File: src/rtl/brush_painter_if.sv
// -----------------------------------------------------------------------------
// brush_painter_if
// Bundles the two handshakes of the brush painter:
//   * packet side : pkt_valid/pkt_ready, delta_x/delta_y, btn_left/right/middle,
//                   wrap_mode (decoded mouse packets coming from mouse_rx)
//   * write side  : wr_en/wr_ready, wr_addr ({y,x}), wr_data (framebuffer port)
// Modports:
//   master : the environment (mouse source + framebuffer)
//   slave  : the brush_painter block itself
// -----------------------------------------------------------------------------
interface brush_painter_if #(
    parameter int X_W     = 6,
    parameter int Y_W     = 6,
    parameter int DELTA_W = 8,
    parameter int COLOR_W = 12
);
    logic               pkt_valid;
    logic               pkt_ready;
    logic [DELTA_W-1:0] delta_x;
    logic [DELTA_W-1:0] delta_y;
    logic               btn_left;
    logic               btn_right;
    logic               btn_middle;
    logic               wrap_mode;
    logic               wr_en;
    logic [X_W+Y_W-1:0] wr_addr;
    logic [COLOR_W-1:0] wr_data;
    logic               wr_ready;

    modport master (
        output pkt_valid, delta_x, delta_y, btn_left, btn_right, btn_middle,
               wrap_mode, wr_ready,
        input  pkt_ready, wr_en, wr_addr, wr_data
    );

    modport slave (
        input  pkt_valid, delta_x, delta_y, btn_left, btn_right, btn_middle,
               wrap_mode, wr_ready,
        output pkt_ready, wr_en, wr_addr, wr_data
    );
endinterface

File: src/rtl/brush_painter.sv
// -----------------------------------------------------------------------------
// brush_painter
// Takes decoded mouse packets, keeps a clamped or wrapping cursor, cycles the
// brush edge on middle-button presses and draws a square brush (paint on left,
// erase on right) into the framebuffer through a back-pressured write port.
// Ports:
//   i_clk, i_rst_n : clock, asynchronous active-low reset
//   bus (slave)    : packet handshake in, framebuffer write handshake out
//   o_pos_x/o_pos_y: current cursor
//   o_brush_sz     : current brush edge (1..BRUSH_MAX)
//   o_busy         : high whenever the block is not idle
// Optional build macro: MIRROR_EN -- every in-range brush pixel is followed by
// a second write at x' = X_MAX - x on the same row (skipped when x' == x).
// -----------------------------------------------------------------------------
module brush_painter #(
    parameter int                 X_W         = 6,
    parameter int                 Y_W         = 6,
    parameter int                 X_MAX       = 63,
    parameter int                 Y_MAX       = 63,
    parameter int                 DELTA_W     = 8,
    parameter int                 COLOR_W     = 12,
    parameter logic [COLOR_W-1:0] PAINT_COLOR = 12'hF00,
    parameter logic [COLOR_W-1:0] ERASE_COLOR = 12'h000,
    parameter int                 BRUSH_MAX   = 4
) (
    input  logic           i_clk,
    input  logic           i_rst_n,
    brush_painter_if.slave bus,
    output logic [X_W-1:0] o_pos_x,
    output logic [Y_W-1:0] o_pos_y,
    output logic [2:0]     o_brush_sz,
    output logic           o_busy
);
    // Signed working width: wide enough for pos +/- the largest delta.
    localparam int XY_W = (X_W > Y_W) ? X_W : Y_W;
    localparam int AW   = ((XY_W > DELTA_W) ? XY_W : DELTA_W) + 2;
    localparam int TXW  = X_W + 4;
    localparam int TYW  = Y_W + 4;
    localparam logic signed [AW-1:0] X_LIM = AW'(X_MAX);
    localparam logic signed [AW-1:0] Y_LIM = AW'(Y_MAX);
    localparam logic signed [AW-1:0] X_MOD = AW'(X_MAX + 1);
    localparam logic signed [AW-1:0] Y_MOD = AW'(Y_MAX + 1);

    typedef enum logic [1:0] {
        ST_IDLE   = 2'd0,
        ST_UPDATE = 2'd1,
        ST_PAINT  = 2'd2
    } state_t;

    // Clamp to [0,lim] or fold into [0,lim] with a true modulus (the delta can
    // span several multiples of the range, so one correction is not enough).
    function automatic logic signed [AW-1:0] fold_f(
        input logic signed [AW-1:0] v,
        input logic signed [AW-1:0] lim,
        input logic signed [AW-1:0] modv,
        input logic                 wrap
    );
        logic signed [AW-1:0] m;
        m = v % modv;
        if (wrap) begin
            if (m[AW-1]) fold_f = m + modv;
            else         fold_f = m;
        end else begin
            if (v[AW-1])       fold_f = '0;
            else if (v > lim)  fold_f = lim;
            else               fold_f = v;
        end
    endfunction

    state_t               r_state;
    state_t               w_state_nxt;
    logic [DELTA_W-1:0]   r_dx;
    logic [DELTA_W-1:0]   r_dy;
    logic                 r_btn_l;
    logic                 r_btn_r;
    logic                 r_btn_m;
    logic                 r_prev_mid;
    logic [X_W-1:0]       r_pos_x;
    logic [Y_W-1:0]       r_pos_y;
    logic [3:0]           r_brush;
    logic [2:0]           r_cnt_x;
    logic [2:0]           r_cnt_y;
    logic                 r_wr_en;
    logic [X_W+Y_W-1:0]   r_wr_addr;
    logic [COLOR_W-1:0]   r_wr_data;

    logic signed [AW-1:0] w_sum_x;
    logic signed [AW-1:0] w_sum_y;
    logic [X_W-1:0]       w_nx;
    logic [Y_W-1:0]       w_ny;
    logic [3:0]           w_brush_nxt;
    logic [3:0]           w_sz_m1;
    logic                 w_end_x;
    logic                 w_last;
    logic [2:0]           w_ncx;
    logic [2:0]           w_ncy;
    logic [TXW-1:0]       w_ntx;
    logic [TYW-1:0]       w_nty;
    logic                 w_nin;
    logic                 w_step;
    logic                 w_done;

    // Cursor arithmetic: y grows downward on screen, so a positive dy moves up.
    assign w_sum_x = $signed({{(AW-X_W){1'b0}}, r_pos_x}) + $signed({{(AW-DELTA_W){r_dx[DELTA_W-1]}}, r_dx});
    assign w_sum_y = $signed({{(AW-Y_W){1'b0}}, r_pos_y}) - $signed({{(AW-DELTA_W){r_dy[DELTA_W-1]}}, r_dy});
    assign w_nx    = X_W'(fold_f(w_sum_x, X_LIM, X_MOD, bus.wrap_mode));
    assign w_ny    = Y_W'(fold_f(w_sum_y, Y_LIM, Y_MOD, bus.wrap_mode));

    // Brush size steps only on a middle-button rising edge between packets.
    always_comb begin
        w_brush_nxt = r_brush;
        if (r_btn_m && !r_prev_mid) begin
            if (r_brush == 4'(BRUSH_MAX)) w_brush_nxt = 4'd1;
            else                          w_brush_nxt = r_brush + 4'd1;
        end else begin
            w_brush_nxt = r_brush;
        end
    end

    // Brush scan bookkeeping: the current slot completes when it was a skip
    // (wr_en low) or when the write is accepted.
    assign w_sz_m1 = r_brush - 4'd1;
    assign w_end_x = ({1'b0, r_cnt_x} == w_sz_m1);
    assign w_last  = w_end_x && ({1'b0, r_cnt_y} == w_sz_m1);
    assign w_step  = !r_wr_en || bus.wr_ready;

    // Next brush target in raster order (dx inner, dy outer).
    always_comb begin
        w_ncx = r_cnt_x;
        w_ncy = r_cnt_y;
        if (w_end_x) begin
            w_ncx = 3'd0;
            w_ncy = r_cnt_y + 3'd1;
        end else begin
            w_ncx = r_cnt_x + 3'd1;
            w_ncy = r_cnt_y;
        end
    end

    assign w_ntx = TXW'(r_pos_x) + TXW'(w_ncx);
    assign w_nty = TYW'(r_pos_y) + TYW'(w_ncy);
    assign w_nin = (w_ntx <= TXW'(X_MAX)) && (w_nty <= TYW'(Y_MAX));

`ifdef MIRROR_EN
    logic           r_mir;
    logic [X_W-1:0] w_mir_x;
    logic           w_need_mir;

    // A primary write whose mirror column differs must be followed by its twin.
    assign w_mir_x    = X_W'(X_MAX) - r_wr_addr[X_W-1:0];
    assign w_need_mir = r_wr_en && !r_mir && (w_mir_x != r_wr_addr[X_W-1:0]);
    assign w_done     = w_step && !w_need_mir && w_last;

    // Mirror phase flag: set while the twin write is outstanding.
    always_ff @(posedge i_clk or negedge i_rst_n) begin
        if (!i_rst_n) begin
            r_mir <= 1'b0;
        end else if (r_state != ST_PAINT) begin
            r_mir <= 1'b0;
        end else if (w_step) begin
            r_mir <= w_need_mir;
        end
    end
`else
    assign w_done = w_step && w_last;
`endif

    // State register.
    always_ff @(posedge i_clk or negedge i_rst_n) begin
        if (!i_rst_n) r_state <= ST_IDLE;
        else          r_state <= w_state_nxt;
    end

    // Next-state logic.
    always_comb begin
        w_state_nxt = r_state;
        case (r_state)
            ST_IDLE: begin
                if (bus.pkt_valid) w_state_nxt = ST_UPDATE;
                else               w_state_nxt = ST_IDLE;
            end
            ST_UPDATE: begin
                if (r_btn_l || r_btn_r) w_state_nxt = ST_PAINT;
                else                    w_state_nxt = ST_IDLE;
            end
            ST_PAINT: begin
                if (w_done) w_state_nxt = ST_IDLE;
                else        w_state_nxt = ST_PAINT;
            end
            default: w_state_nxt = ST_IDLE;
        endcase
    end

    // Datapath: packet latch, cursor/brush update and the brush write scan.
    always_ff @(posedge i_clk or negedge i_rst_n) begin
        if (!i_rst_n) begin
            r_dx       <= '0;
            r_dy       <= '0;
            r_btn_l    <= 1'b0;
            r_btn_r    <= 1'b0;
            r_btn_m    <= 1'b0;
            r_prev_mid <= 1'b0;
            r_pos_x    <= X_W'(X_MAX / 2);
            r_pos_y    <= Y_W'(Y_MAX / 2);
            r_brush    <= 4'd1;
            r_cnt_x    <= 3'd0;
            r_cnt_y    <= 3'd0;
            r_wr_en    <= 1'b0;
            r_wr_addr  <= '0;
            r_wr_data  <= '0;
        end else begin
            case (r_state)
                ST_IDLE: begin
                    if (bus.pkt_valid) begin
                        r_dx    <= bus.delta_x;
                        r_dy    <= bus.delta_y;
                        r_btn_l <= bus.btn_left;
                        r_btn_r <= bus.btn_right;
                        r_btn_m <= bus.btn_middle;
                    end
                end
                ST_UPDATE: begin
                    r_pos_x    <= w_nx;
                    r_pos_y    <= w_ny;
                    r_brush    <= w_brush_nxt;
                    r_prev_mid <= r_btn_m;
                    r_cnt_x    <= 3'd0;
                    r_cnt_y    <= 3'd0;
                    // The brush origin is the new cursor, which is always in range.
                    if (r_btn_l || r_btn_r) begin
                        r_wr_en   <= 1'b1;
                        r_wr_addr <= {w_ny, w_nx};
                        r_wr_data <= r_btn_l ? PAINT_COLOR : ERASE_COLOR;
                    end
                end
                ST_PAINT: begin
                    if (w_step) begin
`ifdef MIRROR_EN
                        if (w_need_mir) begin
                            r_wr_en   <= 1'b1;
                            r_wr_addr <= {r_wr_addr[X_W+Y_W-1:X_W], w_mir_x};
                        end else
`endif
                        if (w_last) begin
                            r_wr_en <= 1'b0;
                        end else begin
                            r_cnt_x   <= w_ncx;
                            r_cnt_y   <= w_ncy;
                            r_wr_en   <= w_nin;
                            r_wr_addr <= {w_nty[Y_W-1:0], w_ntx[X_W-1:0]};
                        end
                    end
                end
                default: begin
                    r_wr_en <= 1'b0;
                end
            endcase
        end
    end

    assign bus.pkt_ready = (r_state == ST_IDLE);
    assign bus.wr_en     = r_wr_en;
    assign bus.wr_addr   = r_wr_addr;
    assign bus.wr_data   = r_wr_data;
    assign o_pos_x       = r_pos_x;
    assign o_pos_y       = r_pos_y;
    assign o_brush_sz    = r_brush[2:0];
    assign o_busy        = (r_state != ST_IDLE);
endmodule
File: src/flat_wrapper.sv
// flat-port wrapper written by rule: the top's interface ports become plain ports
module brush_painter_flat 
#(
    parameter int                 X_W         = 6,
    parameter int                 Y_W         = 6,
    parameter int                 X_MAX       = 63,
    parameter int                 Y_MAX       = 63,
    parameter int                 DELTA_W     = 8,
    parameter int                 COLOR_W     = 12,
    parameter logic [COLOR_W-1:0] PAINT_COLOR = 12'hF00,
    parameter logic [COLOR_W-1:0] ERASE_COLOR = 12'h000,
    parameter int                 BRUSH_MAX   = 4
)
  (i_clk, i_rst_n, o_pos_x, o_pos_y, o_brush_sz, o_busy, bus_pkt_valid, bus_delta_x, bus_delta_y, bus_btn_left, bus_btn_right, bus_btn_middle, bus_wrap_mode, bus_wr_ready, bus_pkt_ready, bus_wr_en, bus_wr_addr, bus_wr_data);
  brush_painter_if #(.X_W(X_W), .Y_W(Y_W), .DELTA_W(DELTA_W), .COLOR_W(COLOR_W)) bus_i ();
  input  logic i_clk;
  input  logic i_rst_n;
  output logic [X_W-1:0] o_pos_x;
  output logic [Y_W-1:0] o_pos_y;
  output logic [2:0] o_brush_sz;
  output logic o_busy;
  input wire logic [$bits(bus_i.pkt_valid)-1:0] bus_pkt_valid;
  input wire logic [$bits(bus_i.delta_x)-1:0] bus_delta_x;
  input wire logic [$bits(bus_i.delta_y)-1:0] bus_delta_y;
  input wire logic [$bits(bus_i.btn_left)-1:0] bus_btn_left;
  input wire logic [$bits(bus_i.btn_right)-1:0] bus_btn_right;
  input wire logic [$bits(bus_i.btn_middle)-1:0] bus_btn_middle;
  input wire logic [$bits(bus_i.wrap_mode)-1:0] bus_wrap_mode;
  input wire logic [$bits(bus_i.wr_ready)-1:0] bus_wr_ready;
  output wire logic [$bits(bus_i.pkt_ready)-1:0] bus_pkt_ready;
  output wire logic [$bits(bus_i.wr_en)-1:0] bus_wr_en;
  output wire logic [$bits(bus_i.wr_addr)-1:0] bus_wr_addr;
  output wire logic [$bits(bus_i.wr_data)-1:0] bus_wr_data;
  assign bus_i.pkt_valid = bus_pkt_valid;
  assign bus_i.delta_x = bus_delta_x;
  assign bus_i.delta_y = bus_delta_y;
  assign bus_i.btn_left = bus_btn_left;
  assign bus_i.btn_right = bus_btn_right;
  assign bus_i.btn_middle = bus_btn_middle;
  assign bus_i.wrap_mode = bus_wrap_mode;
  assign bus_i.wr_ready = bus_wr_ready;
  assign bus_pkt_ready = bus_i.pkt_ready;
  assign bus_wr_en = bus_i.wr_en;
  assign bus_wr_addr = bus_i.wr_addr;
  assign bus_wr_data = bus_i.wr_data;
  brush_painter #(.X_W(X_W), .Y_W(Y_W), .X_MAX(X_MAX), .Y_MAX(Y_MAX), .DELTA_W(DELTA_W), .COLOR_W(COLOR_W), .PAINT_COLOR(PAINT_COLOR), .ERASE_COLOR(ERASE_COLOR), .BRUSH_MAX(BRUSH_MAX)) u_core (.i_clk(i_clk), .i_rst_n(i_rst_n), .bus(bus_i), .o_pos_x(o_pos_x), .o_pos_y(o_pos_y), .o_brush_sz(o_brush_sz), .o_busy(o_busy));
endmodule
File: config.mk
export PLATFORM = ihp-sg13g2
export DESIGN_NAME = brush_painter_flat
export DESIGN_NICKNAME = d
export VERILOG_FILES = /design/src/rtl/brush_painter_if.sv /design/src/rtl/brush_painter.sv /design/src/flat_wrapper.sv
export SDC_FILE = /design/constraint.sdc
export NUM_CORES = 1
export LEC_CHECK = 0
export BUFFER_PORTS_ARGS = -buffer_cell sg13g2_buf_2
export CORE_ASPECT_RATIO = 1.25
export CORE_MARGIN = 24
export CORE_UTILIZATION = 60
export CTS_BUF_LIST = sg13g2_buf_8 sg13g2_buf_16
export DETAILED_ROUTE_END_ITERATION = 8
export GPL_ROUTABILITY_DRIVEN = 0
export GPL_TIMING_DRIVEN = 0
export PLACE_DENSITY = 0.89
export SLEW_MARGIN = 30
export SYNTH_ARGS = -nofsm -noshare
export SYNTH_HDL_FRONTEND = slang
export SYNTH_SLANG_ARGS = --single-unit
File: constraint.sdc
create_clock -name i_clk -period 5.2 [get_ports i_clk]
set_clock_uncertainty 0.2 [all_clocks]
set_input_delay 1.56 -clock i_clk [delete_from_list [all_inputs] [get_ports i_clk]]
set_output_delay 1.56 -clock i_clk [all_outputs]
set_load 0.05 [all_outputs]
==> results of run 1 <==
[synthesized netlist by cell type, drive strengths merged]
cell type  instances  area (µm²)
a221oi            11       159.7
nor2b             16       145.2
o21ai             39       353.8
or3                4       50.80
a21o               7       88.91
or4                1       14.52
mux2              28       511.7
xnor2             23       333.8
or2                7       63.50
xor2              11       159.7
buf               55       544.3
tielo              1       7.258
dfrbpq            58        2841
nor3              12       116.1
nand2             33       243.1
nand3b             7       88.91
nor4               6       65.32
and2               8       72.58
and4               1       14.52
inv               35       190.5
and3               5       63.50
nand3             18       163.3
nand4              5       54.43
nand2b            22       205.0
a22oi             13       141.0
nor2              35       257.6
a21oi             39       353.8
[layout make-up]
class	count	share of cell area, %
plain buffers	55	6.145
clock buffers	17	8.460
clock inverters	6	0.3687
inverters	35	2.151
multi-input cells	351	42.01
flip-flops and latches	58	32.08
tie cells	8	0.6555
repair buffers	85	8.132
[kinds of logic after synthesis]
family                 Yosys count  share of synthesized area [%]
AND/OR/NAND/NOR                180                          22.16
other                            1                        0.09936
multiplexers                    28                          7.005
flip-flops                      58                          38.90
XOR/XNOR                        34                          6.757
buffers and inverters           90                          10.06
AO/OA/AOI/OAI                  109                          15.02
[registers in the layout, indices dropped and copies added (netlist names), 3 cells and up]
name and flops:
u_core.r_dx 8, u_core.r_cnt_x 3, u_core.o_pos_x 6, u_core.bus.wr_addr 12, u_core.r_dy 8, u_core.o_pos_y 6, u_core.r_cnt_y 3, u_core.r_brush 4
[power groups by stage]
stage / logic (µW) / registers [µW] / clock network [µW]
floorplan: 1030 / 1050 / 0
global placement: 1390 / 967 / 0
detailed placement: 1470 / 974 / 0
CTS: 1510 / 972 / 638
global route: 1660 / 987 / 657
finish: 1530 / 971 / 632
[layout by cell type (no fill, tap or decap), types with 13 or more instances in the layout]
master    instances
nor2b_1          16
dfrbpq_1         58
xnor2_1          23
buf_2            67
a21oi_1          39
a22oi_1          13
buf_1            64
nor2_1           34
nand2b_1         21
nand2_1          32
mux2_1           26
o21ai_1          39
nand3_1          18
inv_1            41
buf_16           18
[path summary, 6_finish.rpt]
check / from / end / slack (ns) / cells past startpoint
worst max-delay path: bus_wr_ready / u_core.bus.wr_addr[0] / 2.22 / 11
worst min-delay path: u_core.bus.wr_addr[6] / u_core.bus.wr_addr[6] / 0.09 / 2
worst max register to register: u_core.r_cnt_x[0] / u_core.bus.wr_addr[0] / 2.50 / 16
worst min register to register: u_core.bus.wr_addr[6] / u_core.bus.wr_addr[6] / 0.09 / 2
max in group asynchronous: i_rst_n / u_core.bus.wr_addr[11] / 2.77 / 4
min in group asynchronous: i_rst_n / u_core.r_dy[5] / 1.44 / 2
[worst max-delay path: cells and delay by family]
kind | cells | cell delay [ns]
and+or+nand+nor | 4 | 0.42
buffers and inverters | 6 | 0.87
AOI/OAI and AO/OA | 1 | 0.10
[per-stage QoR]
step | hold WS (ns) | total power, µW
2_1_floorplan | 0.09688 | 2077
3_3_place_gp | 0.07821 | 2355
3_5_place_dp | 0.08434 | 2447
4_1_cts | 0.09250 | 3120
5_1_grt | 0.1056 | 3301
6_report | 0.08891 | 3129
[layer usage]
metal	GRT usage, %	part of all wire (%)	vias to the layer above
Metal2	25.67	53	1819
Metal5	0	0.43	-
Metal3	12.53	38	219
Metal1	-	-	1962
Metal4	0.7963	8.6	10
==> results.toml, run 1 <==
[worst_setup_path]
cpMaxStageDelayCell = "buf_1"
worst-endpoint-required_ns = 5.17
cp-end-kind = "flop"
arrival_ns = 2.95
max_stage_delay_ns = 0.22
critPathMaxFanout = 8
crit_path_frequent_cell = "nand2_1"
criticalPathCategory = "in2reg"
critical_path.cell_chain = "buf_2 -> nand2b_1 -> nand2_1 -> inv_1 -> a21oi_1 -> buf_4 -> buf_1 -> buf_2 -> buf_1 -> nand2_1 -> nand2_1"
startpoint_type = "input pin"

[layout]
stdcell_count = 615
fillers = 482
final_util_pct = 76.82
area_delta_synth_final_pct = 21.26
drive_above_1_share_pct = 16.10
seqCellArea_mm2 = 0.002841
fin_area_mm2 = 0.008858
multiInputGateArea_mm2 = 0.003721
num_antenna_cells = 0
nets = 635

[synthesis]
yosysWarnings = 1
synth_area_mm2 = 0.007305
ys_ff_latch = 58
synth_area_per_cell_um2 = 14.61
yosysSeqAreaShare_pct = 38.90
synthCells = 500
synth_cell_types = 35

[clocking]
cts_buffer_depth = 2
tritoncts = "done"
cts_buffers = 17
clkTransAtPathRegs_ns = 0.03
hold_buffers = 0
postCtsSetupRepairBufs = 0
cts_max_level = 4
clock_latency_ns = 0.29
cts_resized = 0
root_buffer = "buf_8"
clkSinkCount = 58

[timing]
maxSlewHeadroom_pct = 81.47
max_freq_mhz = 336.1
finalHoldViolations = 0
fin_crit_sh_pct = 57.22
post-route-min-period_ns = 2.975
rsz0062_at_grt = "no"
drv_slew = 0
setup_ws_ns = 2.225
drv_fanout = 1
fin_tns_setup_ns = 0
setup_viol_count_final = 0
worst_pin_slew_ns = 0.4646

[global_route]
grt_antenna_before_repair = 0
grt_use_total_pct = 9.303
grt-ovfl-total = 0
grt_start_max_net_pins = 17
grt_pass1_vias = 3819
grt_pass1_wl_um = 26020

[detailed_routing]
routed_wl_um = 16740
drt_iter0_markers = 283
dr_wl_metal4_um = 1437
wl_metal3_um = 6424
drc = 0
avgViaCountPerCell = 6.520
first_pass_iters = 4
vias = 4010
wirelength_metal2_um = 8801
wire_per_inst_um = 27.21
ant_nets = 0

[die]
die_width_um = 146.7
die_h_um = 171.4
core.rowCount = 31
die-area_mm2 = 0.02514
tapCellCount = 0
coreArea_mm2 = 0.01153
pin_count = 66
initial_utilization_pct = 63.35

[power]
power_frac_seq_pct = 31.0
internal-power_uw = 1939
p_clk_share_pct = 20.2
pwr-share-comb_pct = 48.7
power_density_mw_per_mm2 = 353.2
sw_frac_of_total_pct = 38.03
peakVddDrop_mv = 3.647
cellLeakagePower_uw = 0.2379
p_sw_uw = 1190

[min_path]
hold_path_class = "reg2reg"

[place]
place_hpwl_um = 12420
dpl_cell_area_mm2 = 0.008076
pre_cts_ws_ns = 2.027
placed_cells = 592
io_buffer_count = 57

[status]
violations = "fanout limit"
outcome = "finished with violations"

[job]
max_cap_viol_count = 0
(Power assumes the default switching activity.)
==> inputs of run 2 (changes only) <==
- CORE_UTILIZATION: 60 -> 53
- PLACE_DENSITY: 0.89 -> 0.84
- clock period: 5.2 -> 2.6 ns (I/O delays scaled with it)
==> results.toml, run 2 (synthesis gave the netlist of run 1 again) <==
[status]
outcome = "finished with violations"
violations = "fanout limit"

[power]
power_density_mw_per_mm2 = 701.7
cellLeakagePower_uw = 0.3531
peakVddDrop_mv = 6.390

[layout]
nets = 636
num_antenna_cells = 0
largest_reg_flops = 12
final_common_cell = "buf_2"
final_util_pct = 66.00
drive_above_1_share_pct = 16.88
final_cell_mix = "buf_2 (71), buf_1 (61), dfrbpq_1 (58)"
area_delta_synth_final_pct = 21.51

[timing]
drv_fanout = 1
drv_slew = 0
setup_viol_count_final = 0
rsz0062_at_grt = "no"
fin_tns_setup_ns = 0
fin_crit_sh_pct = 90.74
finalHoldViolations = 0
worst_pin_slew_ns = 0.3779
post-route-min-period_ns = 2.359
maxSlewHeadroom_pct = 84.93
setup_ws_ns = 0.2407
max_freq_mhz = 423.8

[worst_setup_path]
worst-endpoint-required_ns = 2.56
r2r_setup_slack_ns = 0.24
crit_path_frequent_cell = "buf_2"
cpMaxStageDelayCell = "dfrbpq_1"
critical_path.cell_chain = "buf_2 -> buf_1 -> xor2_1 -> nor4_1 -> or3_1 -> buf_4 -> buf_2 -> nand3_1 -> buf_1 -> a21oi_1 -> buf_4 -> buf_2 -> buf_2 -> buf_2 -> a221oi_1 -> a21oi_1"
max_stage_delay_ns = 0.19
critPathMaxFanout = 8
criticalPathCategory = "reg2reg"
rr_startpoint = "u_core.r_brush[1]"
startpoint_type = "flop"
arrival_ns = 2.32
cp-end-kind = "flop"
reg2regPathDepth = 16
timing.rr.end = "u_core.bus.wr_addr[3]"

[job]
max_cap_viol_count = 0

[detailed_routing]
routed_wl_um = 16360
ant_nets = 0
avgViaCountPerCell = 6.433
first_pass_iters = 5
vias = 3963
drt_iter0_markers = 419
drc = 0
wire_per_inst_um = 26.56

[min_path]
whs_endpoint = "u_core.bus.wr_addr[6]"
hold_path_class = "reg2reg"
whs_path_depth = 2
min_from = "u_core.bus.wr_addr[6]"

[clocking]
postCtsSetupRepairBufs = 0
clock_latency_ns = 0.29
clkSinkCount = 58
cts_buffers = 17
cts_buffer_depth = 2
cts_max_level = 4
clkTransAtPathRegs_ns = 0.03
root_buffer = "buf_8"
hold_buffers = 0
tritoncts = "done"

[global_route]
grt_start_max_net_pins = 17
grt_pass1_vias = 3921
grt_pass1_wl_um = 25880
grt_antenna_before_repair = 0
grt-ovfl-total = 0
grt_use_total_pct = 8.417

[die]
coreArea_mm2 = 0.01345
tapCellCount = 0
core.rowCount = 34
die-area_mm2 = 0.02743
pin_count = 66
initial_utilization_pct = 54.32
die_width_um = 153.0
die_h_um = 179.3

[place]
pre_cts_ws_ns = -0.04592
place_hpwl_um = 12670
io_buffer_count = 57
## run 2: cell type report
type,count,area (µm²)
buffer,55,544.3
clock buffer,17,749.3
clock inverter,6,32.66
fill,665,4572
inverter,35,190.5
multi-input combinational,351,3725
sequential,58,2841
tie,8,58.06
timing repair buffer,86,734.8
## run 2: critical path, delay by kind of cell, from the launching register on
kind | cells | cell delay (ns)
AND/OR/NAND/NOR | 3 | 0.34
AO/OA/AOI/OAI | 3 | 0.25
flip-flops | 1 | 0.19
buffers and inverters | 9 | 1.15
XOR/XNOR | 1 | 0.10
## run 2: worst max-delay path by stage
stage / start / to / slack, ns / cells past startpoint
2_1_floorplan: u_core.r_state[1] / o_busy / 0.63 / 3
3_3_place_gp: bus_wrap_mode / u_core.bus.wr_addr[10] / 0.36 / 9
3_5_place_dp: u_core.r_cnt_x[1] / u_core.bus.wr_addr[3] / -0.05 / 16
4_1_cts: u_core.r_cnt_x[1] / u_core.bus.wr_addr[3] / 0.005 / 16
5_1_grt: u_core.r_cnt_x[0] / u_core.bus.wr_addr[6] / 0.04 / 16
6_report: u_core.r_brush[1] / u_core.bus.wr_addr[3] / 0.24 / 16
## run 2: repair_timing
action                                  4_1_cts  5_1_grt
resized for setup                             1        4
endpoints found under the setup margin        6        8
hold endpoints to repair                      0        0
## run 2: routing by layer
layer	track usage (%)	part of all wire, %	vias to the layer above	routed length (µm)
Metal5	0	0.24	-	40
Metal4	0.7308	8.4	5	1371
Metal3	11.21	38	235	6200
Metal2	23.47	53	1774	8749
Metal1	-	-	1949	-
## run 2: where the power goes
group / internal, µW / switching (µW) / total [µW]
sequential: 1770 / 175 / 1950
clock: 925 / 346 / 1270
combinational: 1190 / 1820 / 3010
total: 3880 / 2340 / 6230
## run 2: per-stage QoR
stage | instances | hold slack [ns] | total power (µW) | cell area, µm²
after floorplan | 507 | 0.09688 | 4154 | 7356
after global placement | 564 | 0.07935 | 4725 | 7873
after detailed placement | 593 | 0.08162 | 4900 | 8083
after CTS | 616 | 0.09844 | 6224 | 8869
after global routing | 616 | 0.1164 | 6597 | 8876
final | 616 | 0.09418 | 6228 | 8876
==> inputs of run 3 (changes only) <==
- ABC_AREA: default -> 1
- CORE_UTILIZATION: 53 -> 51
- CTS_CLUSTER_SIZE: default -> 5
- PLACE_DENSITY: 0.84 -> 0.83
==> results.toml, run 3 <==
[global_route]
grt_use_total_pct = 7.457
grt-ovfl-total = 0
grt_pass1_vias = 3059
metal4_usage_pct = 0.03715
grt_start_max_net_pins = 17
top_usage_layer = "Metal2"
grt_use_metal3_pct = 10.09
grt_pass1_wl_um = 20560
use_metal2_pct = 21.14
grt_antenna_before_repair = 0

[timing]
worst_pin_slew_ns = 0.3104
fin_crit_sh_pct = 82.30
drv_slew = 0
fin_tns_setup_ns = 0
hold_ws_ns = 0.08512
post-route-min-period_ns = 2.140
maxSlewHeadroom_pct = 87.62
drv_fanout = 1
max_freq_mhz = 467.4
finalHoldViolations = 0
setup_viol_count_final = 0
rsz0062_at_grt = "no"

[power]
power_density_mw_per_mm2 = 752.3
peakVddDrop_mv = 10.35
power_uw = 5793
cellLeakagePower_uw = 0.2909

[synthesis]
synth_comb_area_leader = "simple AND/OR/NAND/NOR gates"
synth_area_mm2 = 0.006183
synth_common_cells = "nand2_1 (83), dfrbpq_1 (58), inv_1 (50), nor2_1 (42), a21oi_1 (38)"
yosys.cell_count.top_type = "nand2_1"
synthFlopType = "dfrbpq_1"
yosysTopAreaCell = "dfrbpq_1"
ys_ff_latch = 58
synth_top_area_share_pct = 45.95
synth_compound_area_share_pct = 11.94
synthTopCellsByArea = "dfrbpq_1 (46%), nand2_1 (9.7%), xnor2_1 (6.6%)"
synth_cell_types = 29
synth_area_per_cell_um2 = 14.21
muxShareOfSynthArea_pct = 2.348
yosysSeqAreaShare_pct = 45.95
yosys.area_share.simple_pct = 22.92
synthCells = 435
synth-xor-area-share_pct = 8.451
yosysWarnings = 1

[die]
die_h_um = 171.1
tapCellCount = 0
initial_utilization_pct = 53.63
die-area_mm2 = 0.02507
die_width_um = 146.5
pin_count = 66
core.rowCount = 31
coreArea_mm2 = 0.01153

[clocking]
postCtsSetupRepairBufs = 0
clkSinkCount = 58
cts_resized = 0
cts_buffer_depth = 2
root_buffer = "buf_8"
tritoncts = "done"
cts_max_level = 4
cts_buffers = 17
hold_buffers = 0
clock_latency_ns = 0.29
clkTransAtPathRegs_ns = 0.03

[worst_setup_path]
cp-end-kind = "flop"
critical_path.cell_chain = "buf_16 -> xnor2_1 -> nand2_1 -> nand2_1 -> nor2b_2 -> nand2_2 -> nor4_1 -> nor2_1 -> inv_1 -> nor2_1 -> nor2_1 -> buf_1 -> buf_1 -> a21oi_1 -> nand2_1 -> nand2_1"
arrival_ns = 2.11
worst-endpoint-required_ns = 2.57
max_stage_delay_ns = 0.22
critPathMaxFanout = 8
cpMaxStageDelayCell = "buf_1"
criticalPathCategory = "reg2reg"
startpoint_type = "flop"
crit_path_frequent_cell = "nand2_1"

[detailed_routing]
avgViaCountPerCell = 5.813
vias = 3168
ant_nets = 0
drc = 0
wire_per_inst_um = 23.99
first_pass_iters = 4
routed_wl_um = 13080
drt_iter0_markers = 179

[status]
violations = "fanout limit"
outcome = "finished with violations"

[layout]
drive_above_1_share_pct = 15.60
largest_reg_flops = 12
final_cell_mix = "nand2_1 (83), buf_2 (58), dfrbpq_1 (58)"
area_delta_synth_final_pct = 24.53
nets = 565
num_antenna_cells = 0
fillers = 592
final_common_cell = "nand2_1"

[job]
max_cap_viol_count = 0

[place]
io_buffer_count = 57
place_hpwl_um = 10500

[min_path]
hold_path_class = "reg2reg"
-- run 3: power by group --
part / switching, µW / internal (µW) / total [µW]
Sequential: 204 / 1790 / 1990
Combinational: 1610 / 929 / 2540
Clock: 332 / 925 / 1260
Total: 2150 / 3640 / 5790
-- run 3: final cells by class --
cell class	count	area, µm²	area share, %
Inverter	51	283.0	3.676
Sequential cell	58	2841	36.90
Clock inverter	6	32.66	0.4241
Multi-Input combinational cell	299	2823	36.66
Clock buffer	17	749.3	9.731
Timing Repair Buffer	80	684.0	8.883
Buffer	26	228.6	2.969
Tie cell	8	58.06	0.7540
-- run 3: final timing paths --
path / from / endpoint / slack, ns / depth (start not counted)
min in group asynchronous: i_rst_n / u_core.bus.wr_addr[9] / 0.64 / 2
min: u_core.bus.wr_addr[3] / u_core.bus.wr_addr[3] / 0.09 / 2
min reg2reg: u_core.bus.wr_addr[3] / u_core.bus.wr_addr[3] / 0.09 / 2
max reg2reg: u_core.r_brush[0] / u_core.bus.wr_addr[5] / 0.46 / 16
max in group asynchronous: i_rst_n / u_core.o_pos_y[2] / 1.05 / 4
max: u_core.r_brush[0] / u_core.bus.wr_addr[5] / 0.46 / 16
-- run 3: worst max-delay path, delay by kind of cell (launching register included) --
kind / cells / cell delay [ns]
XOR/XNOR: 1 / 0.15
AO/OA/AOI/OAI: 1 / 0.08
flip-flops: 1 / 0.21
buffers and inverters: 4 / 0.52
AND/OR/NAND/NOR: 10 / 0.88
-- run 3: layer usage --
| layer | wire [µm] | vias to the layer above |
|---|---|---|
| Metal3 | 5038 | 142 |
| Metal5 | 0 | - |
| Metal2 | 7083 | 1384 |
| Metal4 | 952 | 0 |
| Metal1 | - | 1642 |
-- run 3: metrics by stage --
| step | setup slack, ns | instance area (µm²) | util [%] | cells |
|---|---|---|---|---|
| floorplan | 0.7298 | 6234 | - | 442 |
| finish | 0.4603 | 7700 | 66.78 | 545 |
| global placement | 0.6375 | 6751 | 58.55 | 499 |
| global route | 0.2313 | 7700 | 66.78 | 545 |
| CTS | 0.4482 | 7700 | 66.78 | 545 |
| detailed placement | 0.4630 | 6918 | 60.00 | 522 |
-- run 3: kinds of logic after synthesis --
| group | after synthesis |
|---|---|
| AO/OA/AOI/OAI | 78 |
| other | 1 |
| buffers and inverters | 77 |
| multiplexers | 8 |
| AND/OR/NAND/NOR | 177 |
| XOR/XNOR | 36 |
| flip-flops | 58 |
